$ cat src/rtl/hilo_regs.sv
// HI/LO register pair behind the multiply/divide unit: captures 64-bit results,
// tracks the in-flight operation, and serves MFHI/MFLO/MTHI/MTLO with stall interlock.
module hilo_regs #(
    parameter int unsigned TMO_CYCLES = 40
) (
    input  logic        clk,
    input  logic        nrst,
    input  logic        i_md_start,
    input  logic        i_md_abort,
    input  logic        i_res_valid,
    input  logic [31:0] i_res_hi,
    input  logic [31:0] i_res_lo,
    input  logic        i_mfhi,
    input  logic        i_mflo,
    input  logic        i_mthi,
    input  logic        i_mtlo,
    input  logic [31:0] i_wdata,
    output logic [31:0] o_rdata,
    output logic        o_rvalid,
    output logic        o_stall,
    output logic        o_busy,
    output logic        o_cmd_err,
    output logic        o_tmo_err
);

    localparam logic [7:0] TmoLimit = 8'(TMO_CYCLES);

    typedef enum logic {
        StIdle,
        StBusy
    } state_e;

    state_e      state_q, state_d;
    logic [7:0]  cnt_q, cnt_d, cnt_inc;
    logic [31:0] hi_q, hi_d, lo_q, lo_d;
    logic [31:0] rdata_q, rdata_d;
    logic        rvalid_q, rvalid_d;
    logic        cmd_err_q, cmd_err_d;
    logic        tmo_q, tmo_d;
    logic [4:0]  cmds;
    logic        any_cmd, multi;

    assign cmds    = {i_md_start, i_mfhi, i_mflo, i_mthi, i_mtlo};
    assign any_cmd = |cmds;
    // More than one bit set: clearing the lowest set bit leaves something.
    assign multi   = (cmds & (cmds - 5'd1)) != 5'd0;
    assign cnt_inc = (cnt_q == 8'hff) ? cnt_q : cnt_q + 8'd1;

    always_comb begin
        state_d   = state_q;
        cnt_d     = cnt_q;
        hi_d      = hi_q;
        lo_d      = lo_q;
        rdata_d   = rdata_q;
        rvalid_d  = 1'b0;
        cmd_err_d = multi;
        tmo_d     = tmo_q;
        o_stall   = 1'b0;
        unique case (state_q)
            StIdle: begin
                if (!multi) begin
                    if (i_md_start) begin
                        state_d = StBusy;
                        cnt_d   = 8'd0;
                    end else if (i_mfhi) begin
                        rdata_d  = hi_q;
                        rvalid_d = 1'b1;
                    end else if (i_mflo) begin
                        rdata_d  = lo_q;
                        rvalid_d = 1'b1;
                    end else if (i_mthi) begin
                        hi_d = i_wdata;
                    end else if (i_mtlo) begin
                        lo_d = i_wdata;
                    end
                end
            end
            StBusy: begin
                o_stall = any_cmd & ~multi;
                cnt_d   = cnt_inc;
                // Abort beats a same-cycle result; a result beats the watchdog.
                if (i_md_abort) begin
                    state_d = StIdle;
                end else if (i_res_valid) begin
                    hi_d    = i_res_hi;
                    lo_d    = i_res_lo;
                    state_d = StIdle;
                end else if (cnt_inc == TmoLimit) begin
                    tmo_d   = 1'b1;
                    state_d = StIdle;
                end
            end
            default: state_d = StIdle;
        endcase
    end

    always_ff @(posedge clk or negedge nrst) begin
        if (!nrst) begin
            state_q   <= StIdle;
            cnt_q     <= 8'd0;
            hi_q      <= 32'd0;
            lo_q      <= 32'd0;
            rdata_q   <= 32'd0;
            rvalid_q  <= 1'b0;
            cmd_err_q <= 1'b0;
            tmo_q     <= 1'b0;
        end else begin
            state_q   <= state_d;
            cnt_q     <= cnt_d;
            hi_q      <= hi_d;
            lo_q      <= lo_d;
            rdata_q   <= rdata_d;
            rvalid_q  <= rvalid_d;
            cmd_err_q <= cmd_err_d;
            tmo_q     <= tmo_d;
        end
    end

    assign o_rdata   = rdata_q;
    assign o_rvalid  = rvalid_q;
    assign o_busy    = (state_q == StBusy);
    assign o_cmd_err = cmd_err_q;
    assign o_tmo_err = tmo_q;

endmodule
$ cat config.mk
export PLATFORM = ihp-sg13g2
export DESIGN_NAME = hilo_regs
export DESIGN_NICKNAME = d
export VERILOG_FILES = /design/src/rtl/hilo_regs.sv
export SDC_FILE = /design/constraint.sdc
export NUM_CORES = 1
export LEC_CHECK = 0
export BUFFER_PORTS_ARGS = -buffer_cell sg13g2_buf_2
export CORE_ASPECT_RATIO = 2
export CORE_MARGIN = 24
export CORE_UTILIZATION = 54
export DETAILED_ROUTE_END_ITERATION = 10
export PLACE_DENSITY = 0.8
export SETUP_SLACK_MARGIN = 0.5
export SYNTH_ARGS = -nofsm -noshare
export SYNTH_HDL_FRONTEND = slang
export SYNTH_SLANG_ARGS = --single-unit
$ cat constraint.sdc
create_clock -name clk -period 1.19 [get_ports clk]
set_clock_uncertainty 0.05 [all_clocks]
set_input_delay 0.119 -clock clk [delete_from_list [all_inputs] [get_ports clk]]
set_output_delay 0.119 -clock clk [all_outputs]
set_load 0.01 [all_outputs]
### Yosys cells after proc, flatten, opt, wreduce, memory -nomap -nowiden

Index checks and enable logic that the tools add are counted.

| storage, ports and cells | value |
|---|---|
| bits of input ports | 105 |
| bits in registers | 108 |

| operators by class | value |
|---|---|
| eq/ne operators | 12 |
| reductions and logical operators | 8 |
| bitwise logic cells | 7 |
| muxes and demuxes | 35 |
| add/sub/neg operators | 2 |

Operator list:

| operator | number |
|---|---|
| $mux W32 | 17 |
| $pmux W32 S2 | 2 |
| $mux W8 | 3 |
| $ne A2 B2 Y1 const B | 10 |
| $pmux W8 S2 | 1 |
| $mux W1 | 11 |
| $add A8 B1 Y8 const B | 1 |
| $eq A8 B6 Y1 const B | 1 |
| $eq A8 B8 Y1 const B | 1 |
| $reduce_and A4 Y1 | 2 |
| $reduce_and A8 Y1 | 1 |
| $reduce_and A7 Y1 | 1 |
| $and A5 B5 Y5 | 1 |
| $not A1 Y1 | 5 |
| $reduce_bool A5 Y1 | 1 |
| $reduce_or A5 Y1 | 1 |
| $sub A5 B1 Y5 const B | 1 |
| $pmux W1 S2 | 1 |
| $reduce_and A2 Y1 | 1 |
| $reduce_bool A2 Y1 | 1 |
| $and A1 B1 Y1 | 1 |

### Longest topological paths before layout

Gate-level depths: netlist of run 1.

| logic depth | value |
|---|---|
| depth in word-level cells | 7 |
| depth in mapped cells | 8 |
| mapped depth without buffers | 4 |

### Worst setup path before layout of run 1

No wires, ideal clock.

| path | value |
|---|---|
| path kind | register to register |
| start point | reg state_q (netlist: o_busy) |
| end point | reg lo_q[17] |
| cell stages (with the launch flop) | 8 |
| arrival | 929 ps |
| library setup time | 122 ps |
| period minus slack after synthesis | 1101 ps |
| setup slack | 89 ps |
| buffers on the path | 3 |
| cells stage by stage | dfrbpq_1 buf_16 nor2b_2 nand2_2 o21ai_1 buf_8 buf_16 mux2_1 |

| on the way | value |
|---|---|
| cells in the longest elaborated chain, start to end | 3 |

RTL lines:

| element | RTL line | text |
|---|---|---|
| start: declaration | 33 | `state_e state_q, state_d;` |
| start signal: assignment | 99 | `state_q <= StIdle;` |
| start signal: assignment | 108 | `state_q <= state_d;` |
| $not A1 Y1 (no line) | -- |  |
| $ne A2 B2 Y1 (no line) | -- |  |
| $reduce_and A8 Y1 (no line) | -- |  |
| end signal: assignment | 111 | `lo_q <= lo_d;` |
| end: declaration | 35 | `logic [31:0] hi_q, hi_d, lo_q, lo_d;` |

Parallel ways exist; a longest one is shown, timed or not.
A chain may end at the register's enable or synchronous reset.

### Worst setup path in the final report of run 1

| path | value |
|---|---|
| start point | reg state_q (netlist: o_busy) |
| end point | reg hi_q[30] |

| on the way | value |
|---|---|
| cells in the longest elaborated chain, start to end | 3 |

RTL lines:

| element | RTL line | text |
|---|---|---|
| $not A1 Y1 (no line) | -- |  |
| $ne A2 B2 Y1 (no line) | -- |  |
| $reduce_and A7 Y1 (no line) | -- |  |
| end signal: assignment | 110 | `hi_q <= hi_d;` |
| end: declaration | 35 |  |

Parallel ways exist; a longest one is shown, timed or not.

==> impl_metrics.ini, run 1 <==
[run_status]
status = finished with violations
violations = max-fanout violations, negative setup slack

[synth]
synth_area_per_cell_um2 = 18.02
synth-seq-area-share = 0.5357
syn_inst = 548
ys_ff_latch = 108
synth-main-ff-cell = dfrbpq_1
yosysWarningCount = 1
synthesis.nets = 653
syn_area_mm2 = 0.009876
ys_types = 31

[routing]
drcViolationCount = 0
post_drt_via_cell_ratio = 6.607
ant_nets = 0
routed_wl_um = 30110
vias = 5656
post_drt_wl_per_cell_um = 35.17
first_pass_iters = 5
drtIter0Drc = 535

[critical_path]
cp-end-kind = register
r2r_slack_ps = -150
reg2regPathDepth = 9
rr_startpoint = o_busy
path_max_fanout = 8
cp.arrival_ps = 1460
r2r-end = hi_q[30]
crit_path_start_kind = register
worstSetupPathType = reg -> reg
worstPathRequired_ps = 1310

[timing]
maxSlewHeadroom = 0.9055
finalMaxSlewViolations = 0
final_hold_viol_count = 0
fin_crit_sh = 1.128
fin_ws_ps = -152.8
fanout_violations = 1
max_freq_mhz = 744.7
whs_ps = 9.346
rsz0062_at_grt = true
setup_viol = 66
fin_crit_ps = 1343
tightestPinTransition_ps = 237.0

[hold_path]
hold_end = hi_q[21]
hold_start = i_res_hi[21]
min_path_cells = 3
hold_class = in -> reg

[clocking]
clockRootBuffer = buf_8
clock-sinks = 108
insertion_delay_ps = 300
h-tree-depth = 4
clk_pin_slew_ps = 30
cts_buffer_depth = 2
cts_inserted_buffers = 17
tritoncts = done

[global_routing]
grt_max_degree = 17
grt_pass1_wl_um = 37360
grt_pass1_vias = 5125
track_usage = 0.09962
antenna_found_initial = 0
grt_overflow = 0

[pwr]
p_leak_nw = 377.7
switching_share = 0.2093
p_comb_frac = 0.186
p_clk_frac = 0.269
p_switching_w = 0.002541
seqPwrFrac = 0.545
p_int_w = 0.009602
ir_worst_vdd_uv = 11900
p_per_area_mw_per_mm2 = 835.4

[die]
dieArea_mm2 = 0.03436
die_h_um = 239.3
start_util = 0.5582
std_cell_rows = 49
pin_count = 142
core_mm2 = 0.01769
die_w_um = 143.6
nWellTaps = 0

[finish]
area_growth_pct = 47.18
nets = 948
antennaDiodeCount = 0
filler_cell_count = 524
drive_gt1_frac = 0.3598
fin_area_mm2 = 0.01454

[place]
place_congestion = 0.5730
hpwl_um = 17780
dpl_worst_slack_ps = -4.840
port_buffers = 141
place_area_mm2 = 0.01136

[job]
maxCapViolCount = 0
-- critical path: stages (launching register included) --
cell      delay [ps]
dfrbpq_2         210
buf_8             90
buf_8             70
nor4_2           170
a22oi_1          130
buf_2            140
buf_8            110
buf_16            80
nand2_1           70
o21ai_1           80
-- flip-flops by register name, summed over array words and instances (netlist names) --
signal / count
cnt_q: 8
hi_q: 32
lo_q: 32
o_busy: 1
o_cmd_err: 1
o_rdata: 32
o_rvalid: 1
o_tmo_err: 1
-- per-layer routing --
metal   global-route usage  vias to the layer above  wire length (um)
Metal1                   -                     2573                 -
Metal2              0.2734                     2704             15870
Metal3              0.1338                      371             10890
Metal4            0.004965                        8              3317
Metal5                   0                        -                33
-- timing repair --
| item | 4_1_cts | 5_1_grt |
|---|---|---|
| hold endpoints to repair | 22 | 0 |
| pin swaps | 19 | 31 |
| gates resized for setup | 124 | 56 |
| endpoints found under the setup margin | 144 | 145 |
| hold buffers | 22 | 0 |
| setup buffers | 46 | 20 |
-- worst max path at each step --
| stage | from | endpoint | slack [ps] | depth (start not counted) |
|---|---|---|---|---|
| after floorplan | o_busy | lo_q[17] | 140 | 7 |
| after global placement | o_busy | o_rdata[1] | 40 | 6 |
| after detailed placement | i_mfhi | hi_q[30] | -5 | 6 |
| after CTS | o_busy | o_stall | 20 | 5 |
| after global routing | o_busy | hi_q[30] | -190 | 9 |
| final | o_busy | hi_q[30] | -150 | 9 |
-- cell families (layout without fill, tap and decap cells) --
| kind of cell | Yosys count | count (layout) | synth area share |
|---|---|---|---|
| buffers and inverters | 50 | 358 | 0.06963 |
| AND/OR/NAND/NOR | 182 | 182 | 0.1591 |
| XOR/XNOR | 2 | 2 | 0.002940 |
| flip-flops | 108 | 108 | 0.5357 |
| multiplexers | 34 | 34 | 0.06247 |
| AO/OA/AOI/OAI | 172 | 172 | 0.1701 |
-- final cells by class --
type | count | area, um2 | area share
clock buffer | 28 | 829.2 | 0.05705
clock inverter | 4 | 21.77 | 0.001498
inverter | 7 | 43.55 | 0.002996
multi-input combinational | 390 | 4095 | 0.2817
timing repair buffer | 319 | 4217 | 0.2901
sequential | 108 | 5329 | 0.3666
-- Yosys cell counts, drive strengths merged (2+ instances only) --
cell / count / area [um2]
a21o: 32 / 406.4
a22oi: 2 / 21.70
and3: 2 / 25.40
nand2: 70 / 511.7
o21ai: 70 / 635.0
dfrbpq: 108 / 5291
nor2b: 70 / 638.7
buf: 43 / 649.6
nor2: 9 / 76.20
xor2: 2 / 29.03
nand4: 5 / 54.43
nor4: 2 / 32.66
and2: 3 / 27.22
nand3: 12 / 108.9
mux2: 34 / 616.9
inv: 7 / 38.10
a21oi: 68 / 616.9
nand2b: 5 / 50.80
-- cell usage in the layout (no fill, tap or decap), drive strengths merged, types with 5 or more instances in the layout --
cell type	instances
buf	325
dfrbpq	108
o21ai	70
nor2b	70
nand2	70
a21oi	68
mux2	34
a21o	32
dlygate4sd3	22
nand3	12
inv	11
nor2	9
nand4	5
nand2b	5
-- power groups by stage --
stage	Combinational, W	Clock (W)	Sequential, W
3_3_place_gp	0.00144	0	0.00651
4_1_cts	0.00192	0.00321	0.00655
5_1_grt	0.00243	0.00339	0.00668
6_report	0.00226	0.00326	0.00662
3_5_place_dp	0.00150	0	0.00655
2_1_floorplan	0.000858	0	0.00650
-- stage by stage --
step	std cells	utilization	total power [W]	setup TNS, ps
floorplan	548	-	0.007357	0
global placement	736	0.6420	0.007957	0
detailed placement	736	0.6420	0.008050	-12.59
CTS	836	0.7808	0.01168	0
global route	856	0.8216	0.01250	-7801
finish	856	0.8216	0.01214	-4616
Power figures use the tool's default switching activity.
==> run 2: changes to the inputs <==
Settings changed: CORE_UTILIZATION 54 to 53, PLACE_DENSITY 0.8 to 0.78, SETUP_SLACK_MARGIN 0.5 to not set.
==> run 2 against run 1 <==
The flow finishes with violations (max-fanout violations); clock-buffer cell count down 11; sequential power down 2%; combinational power down 33%; via count down 17%; non-clock buffer count down 60; final area down 13%; sequential share of layout area up 5.4 points; core utilization down 13 points; first-iteration DRC count down 50%; largest cell class unchanged; largest power group unchanged; highest routed layer is now Metal4.
==> impl_metrics.ini, run 2 (same netlist as run 1, synthesis figures left out) <==
[clocking]
tritoncts = done
cts_buffer_depth = 2
clk_pin_slew_ps = 30
clock-sinks = 108
insertion_delay_ps = 300
h-tree-depth = 4
clockRootBuffer = buf_8
cts_inserted_buffers = 17

[global_routing]
grt_pass1_vias = 4668
antenna_found_initial = 0
track_usage = 0.08678
grt_pass1_wl_um = 33390
grt_overflow = 0
grt_max_degree = 17

[timing]
fin_crit_sh = 0.9716
finalMaxSlewViolations = 0
maxSlewHeadroom = 0.9103
rsz0062_at_grt = true
tightestPinTransition_ps = 225.0
fin_ws_ps = 33.76
final_hold_viol_count = 0
setup_viol = 0
fin_crit_ps = 1156
finalSetupTns_ps = 0
whs_ps = 19.34
fanout_violations = 1
max_freq_mhz = 864.9

[routing]
ant_nets = 0
vias = 4722
post_drt_wl_per_cell_um = 28.08
drtIter0Drc = 268
post_drt_via_cell_ratio = 6.015
drcViolationCount = 0
first_pass_iters = 4
routed_wl_um = 22040

[job]
maxCapViolCount = 0

[pwr]
ir_worst_vdd_uv = 6510
switching_share = 0.1830
p_leak_nw = 453.2
p_per_area_mw_per_mm2 = 876.1
seqPwrFrac = 0.589
p_int_w = 0.009001
p_switching_w = 0.002016
p_comb_frac = 0.137
p_clk_frac = 0.274

[place]
dpl_worst_slack_ps = 2.752
hpwl_um = 17860
place_congestion = 0.5806
port_buffers = 141

[die]
nWellTaps = 0
core_mm2 = 0.01823
pin_count = 142
dieArea_mm2 = 0.03484
start_util = 0.5416
die_h_um = 241.0
std_cell_rows = 50
die_w_um = 144.5

[critical_path]
cpMostUsedCell = buf_4
path_buf_inv = 4
critical-path-top-delay-family = buffers and inverters
crit_cells = 8
cp.arrival_ps = 1270
r2r_slack_ps = 30
worstPathRequired_ps = 1300
reg2regPathDepth = 8
cp-end-kind = register
cp_slowest_stage_delay_ps = 210
path_cells = buf_4 -> nor4_2 -> a22oi_1 -> buf_2 -> buf_1 -> buf_4 -> nand2_1 -> o21ai_1
worstSetupPathType = reg -> reg
path_max_fanout = 8
slowest_stage = dfrbpq_2
crit_path_start_kind = register

[run_status]
violations = max-fanout violations
status = finished with violations

[hold_path]
hold_class = in -> reg
min_path_cells = 3

[finish]
area_growth_pct = 27.34
final_cell_mix = buf_2 (163), dfrbpq_1 (107), o21ai_1 (70), nand2_1 (69)
final_common_cell = buf_2
drive_gt1_frac = 0.2611
nets = 888
filler_cell_count = 859
antennaDiodeCount = 0
run 2: cell types whose count changed in the layout (fill, tap and decap cells not counted), moves of 20 or more:
cell / previous run / this run
buf_1: 99 / 56
buf_16: 36 / 16
buf_8: 41 / 8
dfrbpq_1: 87 / 107
dfrbpq_2: 21 / 1
nand2_1: 24 / 69
nand2_2: 46 / 1
run 2: worst paths after layout:
path / start / to
max: o_busy / hi_q[18]
min: i_res_hi[0] / hi_q[0]
max reg2reg: o_busy / hi_q[18]
min reg2reg: o_rdata[8] / o_rdata[8]
max in group asynchronous: nrst / hi_q[0]
min in group asynchronous: nrst / lo_q[31]
run 2: layer usage:
metal	up-vias	wire, um	global-route usage
Metal1	2440	-	-
Metal2	2149	11990	0.2393
Metal3	133	9060	0.1215
Metal4	0	994	0.001319
Metal5	-	0	0
run 2: tightest hold or removal path: stages:
cell and delay (ps):
buf_2 60, a21oi_1 90, o21ai_1 60
run 2: what timing repair did:
| action | CTS | global route |
|---|---|---|
| setup endpoints to repair | 2 | 45 |
| pin swaps | 2 | 7 |
| hold endpoints to repair | 22 | 3 |
| gates cloned | 0 | 0 |
| setup buffers | 3 | 8 |
| resized for setup | 7 | 19 |
| hold buffers | 22 | 2 |
run 2: final cells by class:
cell class | instances | area, um2 | area share
Timing Repair Buffer | 259 | 2573 | 0.2046
Multi-Input combinational cell | 390 | 3901 | 0.3102
Clock inverter | 4 | 21.77 | 0.001731
Clock buffer | 17 | 749.3 | 0.05959
Sequential cell | 108 | 5293 | 0.4209
Inverter | 7 | 38.10 | 0.003030
run 2: power groups by stage:
stage	clock network (W)	logic [W]	registers (W)
detailed placement	0	0.00146	0.00654
finish	0.00302	0.00151	0.00649
CTS	0.00307	0.00151	0.00650
global route	0.00321	0.00168	0.00656
global placement	0	0.00140	0.00650
floorplan	0	0.000801	0.00648
run 2: per-stage QoR:
| step | area [um2] | instances | power [W] | utilization |
|---|---|---|---|---|
| after floorplan | 9876 | 548 | 0.007279 | - |
| after detailed placement | 11210 | 729 | 0.007995 | 0.6148 |
| after global placement | 11210 | 729 | 0.007899 | 0.6148 |
| after CTS | 12400 | 775 | 0.01108 | 0.6798 |
| after global routing | 12580 | 785 | 0.01145 | 0.6897 |
| final | 12580 | 785 | 0.01102 | 0.6897 |
==> run 3: changes to the inputs <==
Settings changed: BUFFER_PORTS_ARGS -buffer_cell sg13g2_buf_2 to not set, CORE_UTILIZATION 53 to 45, CTS_BUF_LIST set to sg13g2_buf_4 sg13g2_buf_8 sg13g2_buf_16, DONT_BUFFER_PORTS set to 1, PLACE_DENSITY 0.78 to 0.6.
==> run 3 against run 2 <==
The run ends with negative hold slack, max-fanout violations unresolved; combinational power fell by 13%; sequential share of layout area fell by 0.089 points; largest power group unchanged; critical endpoint is now lo_q[9]; final area rose by 0.25%; register-to-register slack barely moved; cell count fell by 9.6%; non-clock buffer count fell by 75; setup slack barely moved; total power fell by 0.52%; clock power rose by 1%; critical path type unchanged; via count fell by 7.0%; largest cell class unchanged.
==> impl_metrics.ini, run 3 (same netlist as run 1, synthesis figures left out) <==
[critical_path]
worstSetupPathType = reg -> reg
cp-end-kind = register
worstPathRequired_ps = 1320
path_max_fanout = 8
cp.arrival_ps = 1290
crit_path_start_kind = register

[timing]
fin_ws_ps = 34.01
final_hold_viol_count = 55
fin_crit_ps = 1156
max_freq_mhz = 865.1
fin_crit_sh = 0.9714
setup_viol = 0
whs_ps = -105.1
rsz0062_at_grt = true
fanout_violations = 3
maxSlewHeadroom = 0.7411
tightestPinTransition_ps = 649.2
finalSetupTns_ps = 0
finalMaxSlewViolations = 0

[clocking]
tritoncts = done
h-tree-depth = 4
clockRootBuffer = buf_8
cts_inserted_buffers = 17
clock-sinks = 108
clk_pin_slew_ps = 30
cts_buffer_depth = 2
insertion_delay_ps = 300

[die]
die_h_um = 257.5
start_util = 0.4624
pin_count = 142
dieArea_mm2 = 0.03933
die_w_um = 152.8
core_mm2 = 0.02136
std_cell_rows = 54
nWellTaps = 0

[routing]
post_drt_wl_per_cell_um = 30.73
routed_wl_um = 21820
drcViolationCount = 0
post_drt_via_cell_ratio = 6.185
wl_metal2_um = 11570
first_pass_iters = 4
drtIter0Drc = 195
ant_nets = 0
vias = 4391
dr_wl_metal4_um = 383
wl_metal3_um = 9866

[global_routing]
grt_overflow = 0
grt_pass1_wl_um = 32750
track_usage = 0.07512
grt_max_degree = 109
antenna_found_initial = 0
grt_pass1_vias = 4440

[finish]
multi_input_area_mm2 = 0.003905
drive_gt1_frac = 0.07887
seqCellArea_mm2 = 0.005294
filler_cell_count = 1065
nets = 813
antennaDiodeCount = 0
final_common_cell = dlygate4sd3_1
area_growth_pct = 27.65
final_cell_mix = dlygate4sd3_1 (115), dfrbpq_1 (106), o21ai_1 (70), nand2_1 (69), a21oi_1 (68)

[place]
place_congestion = 0.5888
hpwl_um = 14850
dpl_worst_slack_ps = -73.01
port_buffers = 0

[run_status]
status = finished with violations
violations = negative hold slack, max-fanout violations

[pwr]
p_per_area_mw_per_mm2 = 869.4
ir_worst_vdd_uv = 22670
p_leak_nw = 659.3

[hold_path]
hold_class = in -> async

[job]
maxCapViolCount = 0
-- run 3: worst max-delay path, cell delays in order, from the launching register on --
cell and delay (ps):
dfrbpq_2 230, buf_1 140, buf_2 150, buf_1 160, nor2b_1 80, a21o_1 120
mux2_1 100
-- run 3: path summary, 6_finish.rpt --
check / from / to / slack, ps / depth (start not counted)
max in group asynchronous: nrst / lo_q[25] / 120 / 2
hold reg to reg: hi_q[29] / hi_q[29] / 230 / 2
setup / recovery: o_busy / lo_q[9] / 30 / 6
hold / removal: nrst / hi_q[29] / -110 / 0
min in group clk: i_res_lo[6] / lo_q[6] / 30 / 2
setup reg to reg: o_busy / lo_q[9] / 30 / 6
-- run 3: report_power, final --
part | switching, W | total [W] | internal, W
Clock | 0.00103 | 0.00306 | 0.00202
Sequential | 0.000441 | 0.00660 | 0.00615
Combinational | 0.000461 | 0.00131 | 0.000847
Total | 0.00194 | 0.0110 | 0.00902
-- run 3: timing repair --
action,4_1_cts,5_1_grt
hold buffers,113,4
pin swaps,0,2
gates resized for setup,3,13
setup endpoints to repair,41,30
endpoints found under the hold margin,133,36
setup buffers,1,8
-- run 3: through the flow --
stage,cell area [um2],util,power (W),instances
2_1_floorplan,9876,-,0.007279,548
3_3_place_gp,9754,0.4567,0.007503,558
3_5_place_dp,9754,0.4567,0.007548,558
4_1_cts,12380,0.5798,0.01098,693
5_1_grt,12610,0.5902,0.01139,710
6_report,12610,0.5902,0.01096,710
-- run 3: layer usage --
metal / share of wire / track usage
Metal5: 0.00032 / 0
Metal4: 0.018 / 0
Metal3: 0.45 / 0.1159
Metal2: 0.53 / 0.1937
-- run 3: layout make-up --
cell class,instances,share of cell area
Sequential cell,108,0.4200
Multi-Input combinational cell,390,0.3097
Timing Repair Buffer,184,0.2061
Clock buffer,17,0.05944
Inverter,7,0.003022
Clock inverter,4,0.001727
